[src/rtl/dram_refresh_scheduler.sv]
// CAS-before-RAS refresh scheduler for the FastRAM array: accrues refresh debt from an
// interval counter and issues refresh bursts only in Zorro II bus-idle windows.
module dram_refresh_scheduler #(
   parameter int unsigned REFRESH_INTERVAL = 109,
   parameter int unsigned MAX_PENDING      = 8,
   parameter int unsigned CAS_CYCLES       = 1,
   parameter int unsigned RAS_CYCLES       = 2,
   parameter int unsigned PRE_CYCLES       = 2
) (
   input  logic       CLK,
   input  logic       RESET,
   input  logic       ASn,
   input  logic       access_active,
   output logic       ref_cas,
   output logic       ref_ras,
   output logic       ref_busy,
   output logic       hold_off,
   output logic [3:0] pending,
   output logic       overflow
);

   localparam int unsigned IntW  = (REFRESH_INTERVAL > 1) ? $clog2(REFRESH_INTERVAL) : 1;
   localparam int unsigned MaxCr = (CAS_CYCLES > RAS_CYCLES) ? CAS_CYCLES : RAS_CYCLES;
   localparam int unsigned MaxPh = (MaxCr > PRE_CYCLES) ? MaxCr : PRE_CYCLES;
   localparam int unsigned PhW   = (MaxPh > 1) ? $clog2(MaxPh) : 1;

   localparam logic [IntW-1:0] IntReload = IntW'(REFRESH_INTERVAL - 1);
   localparam logic [PhW-1:0]  CasLoad   = PhW'(CAS_CYCLES - 1);
   localparam logic [PhW-1:0]  RasLoad   = PhW'(RAS_CYCLES - 1);
   localparam logic [PhW-1:0]  PreLoad   = PhW'(PRE_CYCLES - 1);
   localparam logic [3:0]      MaxPend   = 4'(MAX_PENDING);

   typedef enum logic [1:0] {StIdle, StCas, StRas, StPre} state_e;

   state_e          state_q, state_d;
   logic [IntW-1:0] int_q, int_d;
   logic [PhW-1:0]  ph_q, ph_d;
   logic [3:0]      pend_q, pend_d;
   logic            ovf_q, ovf_d;
   logic            cas_q, cas_d, ras_q, ras_d, busy_q, busy_d, hold_q, hold_d;
   logic            tick, start;

   assign tick  = (int_q == '0);
   assign int_d = tick ? IntReload : int_q - IntW'(1);
   assign start = (state_q == StIdle) && (pend_q != '0) && ASn && !access_active;

   // A tick coinciding with a refresh start cancels out; a tick at saturation is lost.
   always_comb begin
      pend_d = pend_q;
      ovf_d  = ovf_q;
      if (tick && (pend_q == MaxPend)) ovf_d = 1'b1;
      if (tick && !start && (pend_q != MaxPend)) begin
         pend_d = pend_q + 4'd1;
      end else if (start && !tick) begin
         pend_d = pend_q - 4'd1;
      end
   end

   always_comb begin
      state_d = state_q;
      ph_d    = ph_q;
      unique case (state_q)
         StIdle: begin
            if (start) begin
               state_d = StCas;
               ph_d    = CasLoad;
            end
         end
         StCas: begin
            if (ph_q == '0) begin
               state_d = StRas;
               ph_d    = RasLoad;
            end else begin
               ph_d = ph_q - PhW'(1);
            end
         end
         StRas: begin
            if (ph_q == '0) begin
               state_d = StPre;
               ph_d    = PreLoad;
            end else begin
               ph_d = ph_q - PhW'(1);
            end
         end
         StPre: begin
            if (ph_q == '0) begin
               state_d = StIdle;
               ph_d    = '0;
            end else begin
               ph_d = ph_q - PhW'(1);
            end
         end
         default: begin
            state_d = StIdle;
            ph_d    = '0;
         end
      endcase
   end

   // Outputs are decoded from the next state so they leave the block as flop outputs.
   always_comb begin
      cas_d  = (state_d == StCas) || (state_d == StRas);
      ras_d  = (state_d == StRas);
      busy_d = (state_d != StIdle);
      hold_d = busy_d || ((pend_d == MaxPend) && !access_active);
   end

   always_ff @(posedge CLK or posedge RESET) begin
      if (RESET) begin
         state_q <= StIdle;
         int_q   <= IntReload;
         ph_q    <= '0;
         pend_q  <= '0;
         ovf_q   <= 1'b0;
         cas_q   <= 1'b0;
         ras_q   <= 1'b0;
         busy_q  <= 1'b0;
         hold_q  <= 1'b0;
      end else begin
         state_q <= state_d;
         int_q   <= int_d;
         ph_q    <= ph_d;
         pend_q  <= pend_d;
         ovf_q   <= ovf_d;
         cas_q   <= cas_d;
         ras_q   <= ras_d;
         busy_q  <= busy_d;
         hold_q  <= hold_d;
      end
   end

   assign ref_cas  = cas_q;
   assign ref_ras  = ras_q;
   assign ref_busy = busy_q;
   assign hold_off = hold_q;
   assign pending  = pend_q;
   assign overflow = ovf_q;

endmodule

[config.mk]
export PLATFORM = asap7
export DESIGN_NAME = dram_refresh_scheduler
export DESIGN_NICKNAME = d
export VERILOG_FILES = /design/src/rtl/dram_refresh_scheduler.sv
export SDC_FILE = /design/constraint.sdc
export NUM_CORES = 1
export LEC_CHECK = 0
export CORE_MARGIN = 0.5
export CORE_UTILIZATION = 65
export CORNER = WC
export CTS_BUF_LIST = BUFx4_ASAP7_75t_R
export CTS_CLUSTER_SIZE = 8
export DETAILED_ROUTE_END_ITERATION = 10
export DONT_BUFFER_PORTS = 1
export GPL_ROUTABILITY_DRIVEN = 0
export PLACE_DENSITY_LB_ADDON = 0.12
export RECOVER_POWER = 50
export SKIP_CTS_REPAIR_TIMING = 1
export SLEW_MARGIN = 15
export SYNTH_ARGS = -nofsm -noshare
export SYNTH_HDL_FRONTEND = slang
export SYNTH_SLANG_ARGS = --single-unit
[constraint.sdc]
# times in ps, capacitances in fF
create_clock -name CLK -period 1120 [get_ports CLK]
set_input_delay 56 -clock CLK [delete_from_list [all_inputs] [get_ports CLK]]
set_output_delay 56 -clock CLK [all_outputs]
set_load 2 [all_outputs]
-- Word-level counts from Yosys, hierarchy flattened
Cells that the tools add are included.
- multiplexer cells: 12
- reductions and logical operators: 18
- $add $sub $neg: 4
- equality and inequality tests: 9
- operator list (operator ; number):
    equality test 4 bit (second input constant) ; 2
    logical AND 1 bit ; 8
    2-to-1 mux 2 bit ; 4
    2-to-1 mux 4 bit ; 2
    case mux 2 bit (4 select lines) ; 1
    logical NOT 7 bit ; 1
    2-to-1 mux 7 bit ; 1
    subtractor 7 x 1 -> 7 bit (second input constant) ; 1
    equality test 2 bit (second input constant) ; 3
    adder 4 x 1 -> 4 bit (second input constant) ; 1
    equality test 2 x 1 -> 1 bit (second input constant) ; 2
    != test 4 bit (second input constant) ; 1
    nonzero test 4 bit ; 1
    subtractor 4 x 1 -> 4 bit (second input constant) ; 1
    logical NOT 1 bit ; 3
    2-to-1 mux 1 bit ; 3
    case mux 1 bit (3 select lines) ; 1
    logical NOT 2 bit ; 1
    logical OR 1 bit ; 2
    != test 2 bit (second input constant) ; 1
    nonzero test 2 bit ; 1
    OR reduction 2 bit ; 1
    subtractor 1 bit (second input constant) ; 1
- bits of input ports: 4
- register bits after elaboration: 19

-- Depth between registers and ports, before layout
Gate-level depths: netlist of run 1.
- word-level depth: 11
- mapped depth: 9
- mapped depth without buffers: 7

-- Worst setup path before layout of run 1
OpenSTA, ideal clock, no wires.
- path kind: register to register
- start: reg int_q[0]
- end: reg pend_q[1] (netlist: pending[1])
- data required time: 1079.4 ps
- data arrival time: 370.1 ps
- slack: 709.4 ps
- stages on the path, launching flop included: 7
- library setup time: 40.6 ps
- path through: DFFASRHQNx1 > AND5x2 > AND3x4 > OA211x2 > AND2x2 > AO21x1 > XNOR2x1
- longest elaborated chain between the ends: 5
- RTL lines (item ; line ; RTL):
    from (decl) ; 36 ; logic [IntW-1:0] int_q, int_d;
    from (signal assigned) ; 111 ; int_q <= IntReload;
    from (signal assigned) ; 121 ; int_q <= int_d;
    logical NOT 7 bit (*) ; 43 ; assign tick = (int_q == '0);
    logical NOT 1 bit ; 54 ; end else if (start && !tick) begin
    logical AND 1 bit ; 54 ;
    2-to-1 mux 4 bit ; 54 ;
    2-to-1 mux 4 bit (*) ; 52 ; if (tick && !start && (pend_q != MaxPend)) begin
    via pend_d[1] ; 38 ; logic [3:0] pend_q, pend_d;
    to (signal assigned) ; 123 ; pend_q <= pend_d;
    to (decl) ; 38 ;
The timed path passes the listed nets; every way through them passes the cells marked *.
A chain may end at the register's enable or synchronous reset.

-- Worst setup path after layout of run 1
- start: reg int_q[0]
- end: reg hold_q (netlist: hold_off)
- longest elaborated chain between the ends: 8
- RTL lines (item ; line ; RTL):
    logical NOT 7 bit (*) ; 43 ;
    logical NOT 1 bit ; 54 ;
    logical AND 1 bit ; 54 ;
    2-to-1 mux 4 bit ; 54 ;
    2-to-1 mux 4 bit (*) ; 52 ;
    equality test 4 bit (*) ; 105 ; hold_d = busy_d || ((pend_d == MaxPend) && !access_active);
    logical AND 1 bit (*) ; 105 ;
    logical OR 1 bit (*) ; 105 ;
    via hold_d ; 40 ; logic cas_q, cas_d, ras_q, ras_d, busy_q, busy_d, hold_q, hold_d;
    to (signal assigned) ; 128 ; hold_q <= hold_d;
    to (decl) ; 40 ;
Marked as above.

==> PnR_summary.wiki, run 1 <==
{| class="wikitable"
! Metric !! Value
|-
| Adder and majority cell fraction of the synthesized area || 0
|-
| Setup TNS || 0 ps
|-
| Setup crit end kind || register
|-
| Inserted Diodes || 0
|-
| CP Capture Point || hold_off
|-
| Register-to-Register Path Depth || 6
|-
| Type of the worst min-delay path || in2async
|-
| Run status || finished clean
|-
| Crit path kind || reg2reg
|-
| Vias in the first global route || 831
|-
| Fraction of the yosys area taken by sequential cells || 0.486
|-
| Worst clock skew || 3.74 ps
|-
| Most used standard cells in the synthesized netlist || DFFASRHQNx1, INVx1, XNOR2x2
|-
| Clock latency at the later pin of the worst-skew pair || 73 ps
|-
| Capture point of the worst reg-to-reg path || hold_off
|-
| Critical Path Start || int_q[0]
|-
| M4 Routed Length || 16 µm
|-
| Aggregate global routing overflow || 0
|-
| # placed instances || 143
|-
| Post-Synthesis Mean Instance Area || 0.159 µm²
|-
| Post-synthesis compound-gate area fraction || 0.0758
|-
| Count of max-cap constraint violations || 0
|-
| M3 WL post-DR || 117 µm
|-
| Final number of max-transition violations || 0
|-
| Share of synthesized cell area in and, or, nand and nor gates || 0.247
|-
| Setup repair after global routing missed its margin || false
|-
| DR vias || 858
|-
| Inserted Clock Buffers || 3
|-
| Pre-CTS setup slack || 691 ps
|-
| Fillcell total || 97
|-
| Static Leakage || 0.159 µW
|-
| GRT Resource Usage Total || 0.0824
|-
| Clk root buf || BUFx4
|-
| Final #Nets || 123
|-
| Number of iterations in the first detailed-routing pass || 2
|-
| Final antenna-violating net count || 0
|-
| Ratio of total power to cell area || 3560 mW/mm²
|-
| Post-synthesis cell area || 14.8 µm²
|-
| Launch instance of the worst register-to-register path || int_q[0]
|-
| Area Growth Syn to Fin || 15.4%
|-
| Predominant post-synthesis flop cell || DFFASRHQNx1
|-
| Share of flip-flops with an asynchronous set or reset || 1.00
|-
| Per-cell routed wire length || 1.36 µm
|-
| Worst Path Arrival || 483 ps
|-
| Slew @ Worst Pin || 99.6 ps
|-
| Final min period || 434 ps
|-
| Worst slew slack as a fraction of its limit || 0.689
|-
| Final hold vios || 0
|-
| Final wirelength || 206 µm
|-
| DRT iter0 DRCs || 37
|-
| Remaining design rule violation count || 0
|-
| TritonCTS clock tree || built
|-
| Top post-synthesis cells by area || DFFASRHQNx1, XNOR2x2, AND2x2
|-
| Busiest metal layer after global routing || M3
|-
| Final non-filler cell total || 152
|-
| CP Launch Type || register
|-
| Clock-pin transition on the worst setup and hold timing paths || 32 ps
|-
| Most instantiated library cell after synthesis || DFFASRHQNx1
|-
| Maximum clock rate || 2310 MHz
|-
| Maximum number of pins on one net before global-route repair || 20
|-
| Final HPWL from detailed placement || 151 µm
|-
| Fraction of synthesized cell area in xor and xnor cells || 0.121
|-
| Vias per Instance || 5.64
|-
| Max Root-Sink Buffers || 2
|-
| Fraction of layout cells with a size suffix above 1 || 0.331
|-
| GR Layer Usage M2 || 0.165
|-
| Total die area || 33.3 µm²
|-
| Core area || 21.6 µm²
|-
| Dominant combinational cell family by area after synthesis || simple AND/OR/NAND/NOR gates
|-
| Internal reg-to-reg setup slack || 686 ps
|-
| Cells after Synth || 93
|-
| CP required || 1169 ps
|-
| Effective utilization at floorplan || 0.687
|-
| Global routing usage on M4 || 0.0240
|-
| Final critical-path share of the clock period || 0.387
|-
| Final setup violation count || 0
|-
| Cell taking the most area after synthesis || DFFASRHQNx1
|-
| Number of sinks handled by clock tree synthesis || 19
|-
| Overall die width || 5.77 µm
|-
| IO buf count || 0
|-
| Maximum level of the CTS H-tree || 1
|-
| M3 track demand over resource in global routing || 0.177
|-
| Crit path max fanout || 5
|-
| Top-area cell type share of the netlist area || 0.486
|-
| Rows || 17
|-
| Number of different library cells in the post-synthesis netlist || 31
|-
| Number of warnings issued by yosys || 1
|-
| Post-route M2 wirelength || 64 µm
|-
| Die extent in y || 5.77 µm
|-
| Number of top-level design ports || 13
|-
| First-pass GRT wire length || 346 µm
|-
| Register bit total from synthesis || 19
|-
| Worst-case setup margin in the final layout || 686 ps
|-
| VDD IR max || 1.75 mV
|}
kinds of logic after synthesis:
| family | Yosys count |
|---|---|
| AND/OR/NAND/NOR | 33 |
| flip-flops | 19 |
| other | 1 |
| buffers and inverters | 18 |
| AO/OA/AOI/OAI | 11 |
| XOR/XNOR | 11 |
cell type report:
cell class	count	area (µm²)	area share
Sequential cell	19	7.20	0.422
Multi-Input combinational cell	55	6.58	0.385
Tap cell	34	0.991	0.0580
Tie cell	19	0.831	0.0486
Inverter	16	0.758	0.0444
Timing Repair Buffer	5	0.365	0.0213
Clock buffer	3	0.306	0.0179
Clock inverter	1	0.0583	0.00341
how the worst min path moves through the flow:
stage / end / slack [ps] / depth (start not counted)
after floorplan: overflow / 78 / 1
after global placement: overflow / 81 / 1
final: int_q[3] / 10 / 3
after global routing: int_q[3] / 9 / 3
after detailed placement: overflow / 82 / 1
after CTS: ref_busy / 19 / 1
registers in the layout, indices dropped and copies added, names as in the netlist:
name / count
pending: 4
ph_q: 1
ref_cas: 1
state_q: 2
ref_ras: 1
int_q: 7
overflow: 1
ref_busy: 1
hold_off: 1
critical path, stage by stage, from the launching register on:
cell         delay [ps]
DFFASRHQNx1         119
AND5x2               70
AND3x4               52
OA211x2              66
NOR2x1               27
AO32x1               43
AO21x2               33
through the flow:
step | total power (µW) | hold WS, ps | area [µm²] | utilization
after floorplan | 52.7 | 78.2 | 15.6 | -
after global placement | 51.7 | 81.2 | 16.4 | 0.759
after detailed placement | 52.3 | 82.2 | 16.4 | 0.759
after CTS | 60.9 | 19.5 | 16.7 | 0.776
after global routing | 62.8 | 9.44 | 17.1 | 0.792
final | 60.9 | 9.52 | 17.1 | 0.792
where the power goes:
group	internal, µW	leakage (µW)	total [µW]	switching, µW
clock network	3.97	0.00566	8.67	4.69
logic	12.6	0.105	25.3	12.5
registers	21.6	0.0480	26.9	5.33
total	38.1	0.159	60.9	22.6
cell usage in the layout, fill, tap and decap left out, drive strengths merged:
| cell | n |
|---|---|
| AND2 | 7 |
| AND3 | 5 |
| AND4 | 5 |
| AND5 | 1 |
| AO21 | 6 |
| AO32 | 1 |
| AOI21 | 1 |
| BUF | 8 |
| DFFASRHQN | 19 |
| INV | 17 |
| NAND2 | 3 |
| NAND3 | 1 |
| NOR2 | 6 |
| NOR3 | 1 |
| OA21 | 1 |
| OA211 | 1 |
| OAI21 | 1 |
| OR2 | 2 |
| OR3 | 1 |
| OR4 | 1 |
| TIEHI | 19 |
| XNOR2 | 10 |
| XOR2 | 1 |
routing by layer:
layer / vias to the layer above / share of wire
M1: 322 / -
M2: 475 / 0.31
M3: 48 / 0.57
M4: 13 / 0.078
M5: 0 / 0.039
M6: 0 / 0
M7: - / 0
Note: power is estimated with default switching activity, not from simulation.
==> run 2: changes to the inputs <==
--- a/config.mk
+++ b/config.mk
@@ -6,7 +6,7 @@
 export NUM_CORES = 1
 export LEC_CHECK = 0
 export CORE_MARGIN = 0.5
-export CORE_UTILIZATION = 65
+export CORE_UTILIZATION = 64
 export CORNER = WC
 export CTS_BUF_LIST = BUFx4_ASAP7_75t_R
 export CTS_CLUSTER_SIZE = 8
==> constraint.sdc (replaced) <==
# times in ps, capacitances in fF
create_clock -name CLK -period 450 [get_ports CLK]
set_input_delay 22.5 -clock CLK [delete_from_list [all_inputs] [get_ports CLK]]
set_output_delay 22.5 -clock CLK [all_outputs]
set_load 2 [all_outputs]
==> run 2 against run 1 <==
  * Non-clock buffer count rose by 8
  * Utilization is 2.0 points higher
  * Maximum frequency grew 5.3%
  * Clock power grew to 2.7 times the previous value
  * Critical path type unchanged
  * Largest cell class unchanged
  * Largest power group is now combinational logic
==> PnR_summary.wiki, run 2 (synthesized netlist as in run 1, its figures left out) <==
{| class="wikitable"
! Metric !! Value
|-
| Final min period || 412 ps
|-
| Inserted Clock Buffers || 3
|-
| Setup TNS || 0 ps
|-
| Crit path max fanout || 5
|-
| Core area || 21.8 µm²
|-
| Slew @ Worst Pin || 93.9 ps
|-
| Aggregate global routing overflow || 0
|-
| Crit path kind || reg2reg
|-
| Maximum clock rate || 2430 MHz
|-
| Area Growth Syn to Fin || 19.6%
|-
| Effective utilization at floorplan || 0.679
|-
| Fillcell total || 102
|-
| CP required || 496 ps
|-
| Static Leakage || 0.170 µW
|-
| Setup crit end kind || register
|-
| CP Launch Type || register
|-
| GRT Resource Usage Total || 0.0829
|-
| Total die area || 33.8 µm²
|-
| Maximum level of the CTS H-tree || 1
|-
| Clock-pin transition on the worst setup and hold timing paths || 31 ps
|-
| M3 WL post-DR || 99 µm
|-
| Post-route M2 wirelength || 79 µm
|-
| Rows || 17
|-
| Overall die width || 5.81 µm
|-
| TritonCTS clock tree || built
|-
| VDD IR max || 5.09 mV
|-
| # placed instances || 150
|-
| Final wirelength || 210 µm
|-
| Number of top-level design ports || 13
|-
| Ratio of total power to cell area || 8960 mW/mm²
|-
| Worst slew slack as a fraction of its limit || 0.707
|-
| Inserted Diodes || 0
|-
| DR vias || 905
|-
| Per-cell routed wire length || 1.31 µm
|-
| Run status || finished clean
|-
| Clock latency at the later pin of the worst-skew pair || 73 ps
|-
| Vias per Instance || 5.66
|-
| M4 Routed Length || 26 µm
|-
| Number of sinks handled by clock tree synthesis || 19
|-
| Flip-flop count of the largest register after layout || 7
|-
| Final HPWL from detailed placement || 166 µm
|-
| Overall power after layout || 159 µW
|-
| Final hold vios || 0
|-
| Final non-filler cell total || 160
|-
| First-pass GRT wire length || 345 µm
|-
| Die extent in y || 5.81 µm
|-
| Final setup violation count || 0
|-
| Maximum number of pins on one net before global-route repair || 20
|-
| Type of the worst min-delay path || in2async
|-
| Setup repair after global routing missed its margin || false
|-
| Final #Nets || 131
|-
| Vias in the first global route || 801
|-
| Final number of max-transition violations || 0
|-
| Fraction of layout cells with a size suffix above 1 || 0.373
|-
| Worst Path Arrival || 457 ps
|-
| Largest register by flop count || int_q
|-
| Final antenna-violating net count || 0
|-
| Clk root buf || BUFx4
|-
| Count of max-cap constraint violations || 0
|-
| Sequential Area || 7.20 µm²
|-
| Max Root-Sink Buffers || 2
|-
| Number of iterations in the first detailed-routing pass || 2
|-
| Final critical-path share of the clock period || 0.915
|-
| Commonest cells after routing, fill and taps aside || DFFASRHQNx1, TIEHIx1, INVx1, BUFx2, XNOR2x2
|-
| DRT iter0 DRCs || 18
|-
| Multi-input gate area || 6.58 µm²
|-
| Worst clock skew || 3.36 ps
|-
| Remaining design rule violation count || 0
|-
| Final standard cell utilization of the core || 0.812
|-
| IO buf count || 0
|}
## run 2: per-layer routing
metal / track usage / share of wire / vias to the layer above
M1: - / - / 340
M2: 0.195 / 0.38 / 492
M3: 0.147 / 0.47 / 67
M4: 0.0388 / 0.12 / 6
M5: 0.0361 / 0.019 / 0
M6: 0 / 0 / 0
M7: 0 / 0 / -
## run 2: final timing paths
check	from	cells past startpoint	endpoint	slack, ps
setup / recovery	pending[3]	6	hold_off	38
hold / removal	RESET	4	ref_cas	5
setup reg to reg	pending[3]	6	hold_off	38
hold reg to reg	overflow	1	overflow	86
max in group asynchronous	RESET	5	int_q[2]	332
min in group CLK	ASn	5	state_q[0]	12
## run 2: metrics by stage
stage	hold WS, ps	cell area [µm²]	setup slack, ps
2_1_floorplan	57.8	15.6	39.4
3_3_place_gp	69.9	16.9	47.0
3_5_place_dp	70.6	16.9	42.6
4_1_cts	-13.4	17.3	38.4
5_1_grt	7.11	17.7	28.3
6_report	5.00	17.7	38.2
## run 2: area by class of cell
cell class / count / area share
Clock buffer: 4 / 0.0230
Inverter: 16 / 0.0428
Multi-Input combinational cell: 55 / 0.371
Sequential cell: 19 / 0.407
Tap cell: 34 / 0.0560
Tie cell: 19 / 0.0469
Timing Repair Buffer: 13 / 0.0535
## run 2: where the power goes
part	switching, µW	internal [µW]
clock	11.3	12.5
sequential	8.44	53.6
combinational	37.9	34.7
total	57.6	101
## run 2: critical path, cell delays in order (launching register included)
cell and delay, ps:
DFFASRHQNx1 116, AND4x1 41, OR4x2 85, NOR2x2 31
AO21x2 41, XNOR2x1 35, AO21x2 35
==> run 3: changes to the inputs <==
--- a/config.mk
+++ b/config.mk
@@ -9,11 +9,12 @@
 export CORE_UTILIZATION = 64
 export CORNER = WC
 export CTS_BUF_LIST = BUFx4_ASAP7_75t_R
+export CTS_CLUSTER_DIAMETER = 40
 export CTS_CLUSTER_SIZE = 8
 export DETAILED_ROUTE_END_ITERATION = 10
 export DONT_BUFFER_PORTS = 1
 export GPL_ROUTABILITY_DRIVEN = 0
-export PLACE_DENSITY_LB_ADDON = 0.12
+export PLACE_DENSITY = 0.81
 export RECOVER_POWER = 50
 export SKIP_CTS_REPAIR_TIMING = 1
 export SLEW_MARGIN = 15
==> run 3 against run 2 <==
  * Critical path depth is the same
  * Via count up 3.0%
  * Critical path type unchanged
  * Flip-flop and latch count is the same
  * Total power grew 0.10%
  * Worst hold slack lost 7.1 ps
  * The flow now finishes with violations (negative hold slack)
==> PnR_summary.wiki, run 3 (synthesized netlist as in run 1, its figures left out) <==
{| class="wikitable"
! Metric !! Value
|-
| Final min period || 420 ps
|-
| Final HPWL from detailed placement || 174 µm
|-
| Clock latency at the later pin of the worst-skew pair || 73 ps
|-
| Count of max-cap constraint violations || 0
|-
| First-pass GRT wire length || 377 µm
|-
| CP Launch Type || register
|-
| Series of cell instances along the critical path || AND4x1 -> OR4x2 -> NOR2x2 -> AO21x2 -> XNOR2x1 -> AO21x2
|-
| Violations in the final reports || negative hold slack
|-
| Final wirelength || 221 µm
|-
| Final standard cell utilization of the core || 0.809
|-
| Per-cell routed wire length || 1.39 µm
|-
| Most prevalent standard cell on the critical path || AO21x2
|-
| Final hold vios || 1
|-
| Final critical-path share of the clock period || 0.933
|-
| Setup TNS || 0 ps
|-
| Final non-filler cell total || 159
|-
| Worst hold margin || -2.10 ps
|-
| Number of top-level design ports || 13
|-
| WP buf/inv || 0
|-
| Effective utilization at floorplan || 0.679
|-
| Setup repair after global routing missed its margin || false
|-
| CP max stage cell || DFFASRHQNx1
|-
| Flip-flop count of the largest register after layout || 7
|-
| Clock-pin transition on the worst setup and hold timing paths || 31 ps
|-
| Rows || 17
|-
| Maximum number of pins on one net before global-route repair || 20
|-
| Static Leakage || 0.169 µW
|-
| Maximum cell stage delay along the critical path || 125 ps
|-
| Aggregate global routing overflow || 0
|-
| Worst clock skew || 3.95 ps
|-
| Commonest cells after routing, fill and taps aside || DFFASRHQNx1, TIEHIx1, INVx1, BUFx2, XNOR2x2
|-
| Final setup violation count || 0
|-
| Overall die width || 5.81 µm
|-
| CP required || 495 ps
|-
| Multi-input gate area || 6.58 µm²
|-
| Fraction of layout cells with a size suffix above 1 || 0.368
|-
| Fillcell total || 99
|-
| Inserted Diodes || 0
|-
| Final antenna-violating net count || 0
|-
| Sequential Area || 7.20 µm²
|-
| Largest register by flop count || int_q
|-
| Cell family with most CP delay || simple AND/OR/NAND/NOR gates
|-
| Maximum clock rate || 2380 MHz
|-
| Total die area || 33.8 µm²
|-
| Max Root-Sink Buffers || 2
|-
| Slew @ Worst Pin || 93.7 ps
|-
| Vias in the first global route || 844
|-
| Type of the worst min-delay path || in2reg
|-
| TritonCTS clock tree || built
|-
| Vias per Instance || 5.86
|-
| Setup crit end kind || register
|-
| Clk root buf || BUFx4
|-
| Remaining design rule violation count || 0
|-
| Final number of max-transition violations || 0
|-
| GRT Resource Usage Total || 0.0880
|-
| Number of sinks handled by clock tree synthesis || 19
|-
| Ratio of total power to cell area || 9000 mW/mm²
|-
| Worst Path Arrival || 465 ps
|-
| Maximum level of the CTS H-tree || 1
|-
| Crit path max fanout || 6
|-
| Crit path kind || reg2reg
|-
| VDD IR max || 4.70 mV
|-
| Number of iterations in the first detailed-routing pass || 2
|-
| # placed instances || 150
|-
| Final #Nets || 130
|-
| Inserted Clock Buffers || 3
|-
| Core area || 21.8 µm²
|-
| Run status || finished, violations left
|-
| DRT iter0 DRCs || 28
|-
| IO buf count || 0
|-
| Area Growth Syn to Fin || 19.1%
|-
| Die extent in y || 5.81 µm
|-
| DR vias || 932
|-
| Worst slew slack as a fraction of its limit || 0.707
|}
run 3: path summary, 6_finish.rpt:
| kind | endpoint | depth (start not counted) | slack (ps) | start |
|---|---|---|---|---|
| max | hold_off | 6 | 30 | pending[1] |
| min | state_q[0] | 4 | -2 | access_active |
| max reg2reg | hold_off | 6 | 30 | pending[1] |
| min in group asynchronous | int_q[6] | 4 | 8 | RESET |
| max in group asynchronous | int_q[3] | 4 | 382 | RESET |
| min reg2reg | overflow | 1 | 88 | overflow |
run 3: layer usage:
metal | GRT usage | vias to the layer above | wire length, µm
M2 | 0.209 | 512 | 75
M6 | 0 | 0 | 0
M4 | 0.0401 | 5 | 32
M5 | 0.0168 | 0 | 2
M3 | 0.172 | 77 | 111
M1 | - | 338 | -
M7 | 0 | - | 0
run 3: final cells by class:
class,count,share of cell area
multi-input combinational,55,0.373
tie,19,0.0471
sequential,19,0.408
clock buffer,4,0.0231
inverter,16,0.0430
timing repair buffer,12,0.0496
tap,34,0.0562
run 3: power breakdown:
group | switching [µW] | internal (µW)
registers | 9.41 | 53.6
clock network | 11.3 | 12.5
logic | 37.1 | 34.7
run 3: through the flow:
stage / instance area [µm²] / worst slack [ps] / hold WS, ps / total power (µW)
2_1_floorplan: 15.6 / 39.4 / 57.8 / 131
3_3_place_gp: 16.9 / 40.3 / 70.2 / 133
3_5_place_dp: 16.9 / 40.7 / 71.6 / 135
4_1_cts: 17.3 / 33.3 / -10.9 / 158
5_1_grt: 17.6 / 24.4 / 0.681 / 163
6_report: 17.6 / 30.1 / -2.10 / 159
run 3: worst reg2reg max path: stages (launching register included):
cell         delay [ps]
DFFASRHQNx1         125
AND4x1               42
OR4x2                84
NOR2x2               30
AO21x2               40
XNOR2x1              35
AO21x2               36
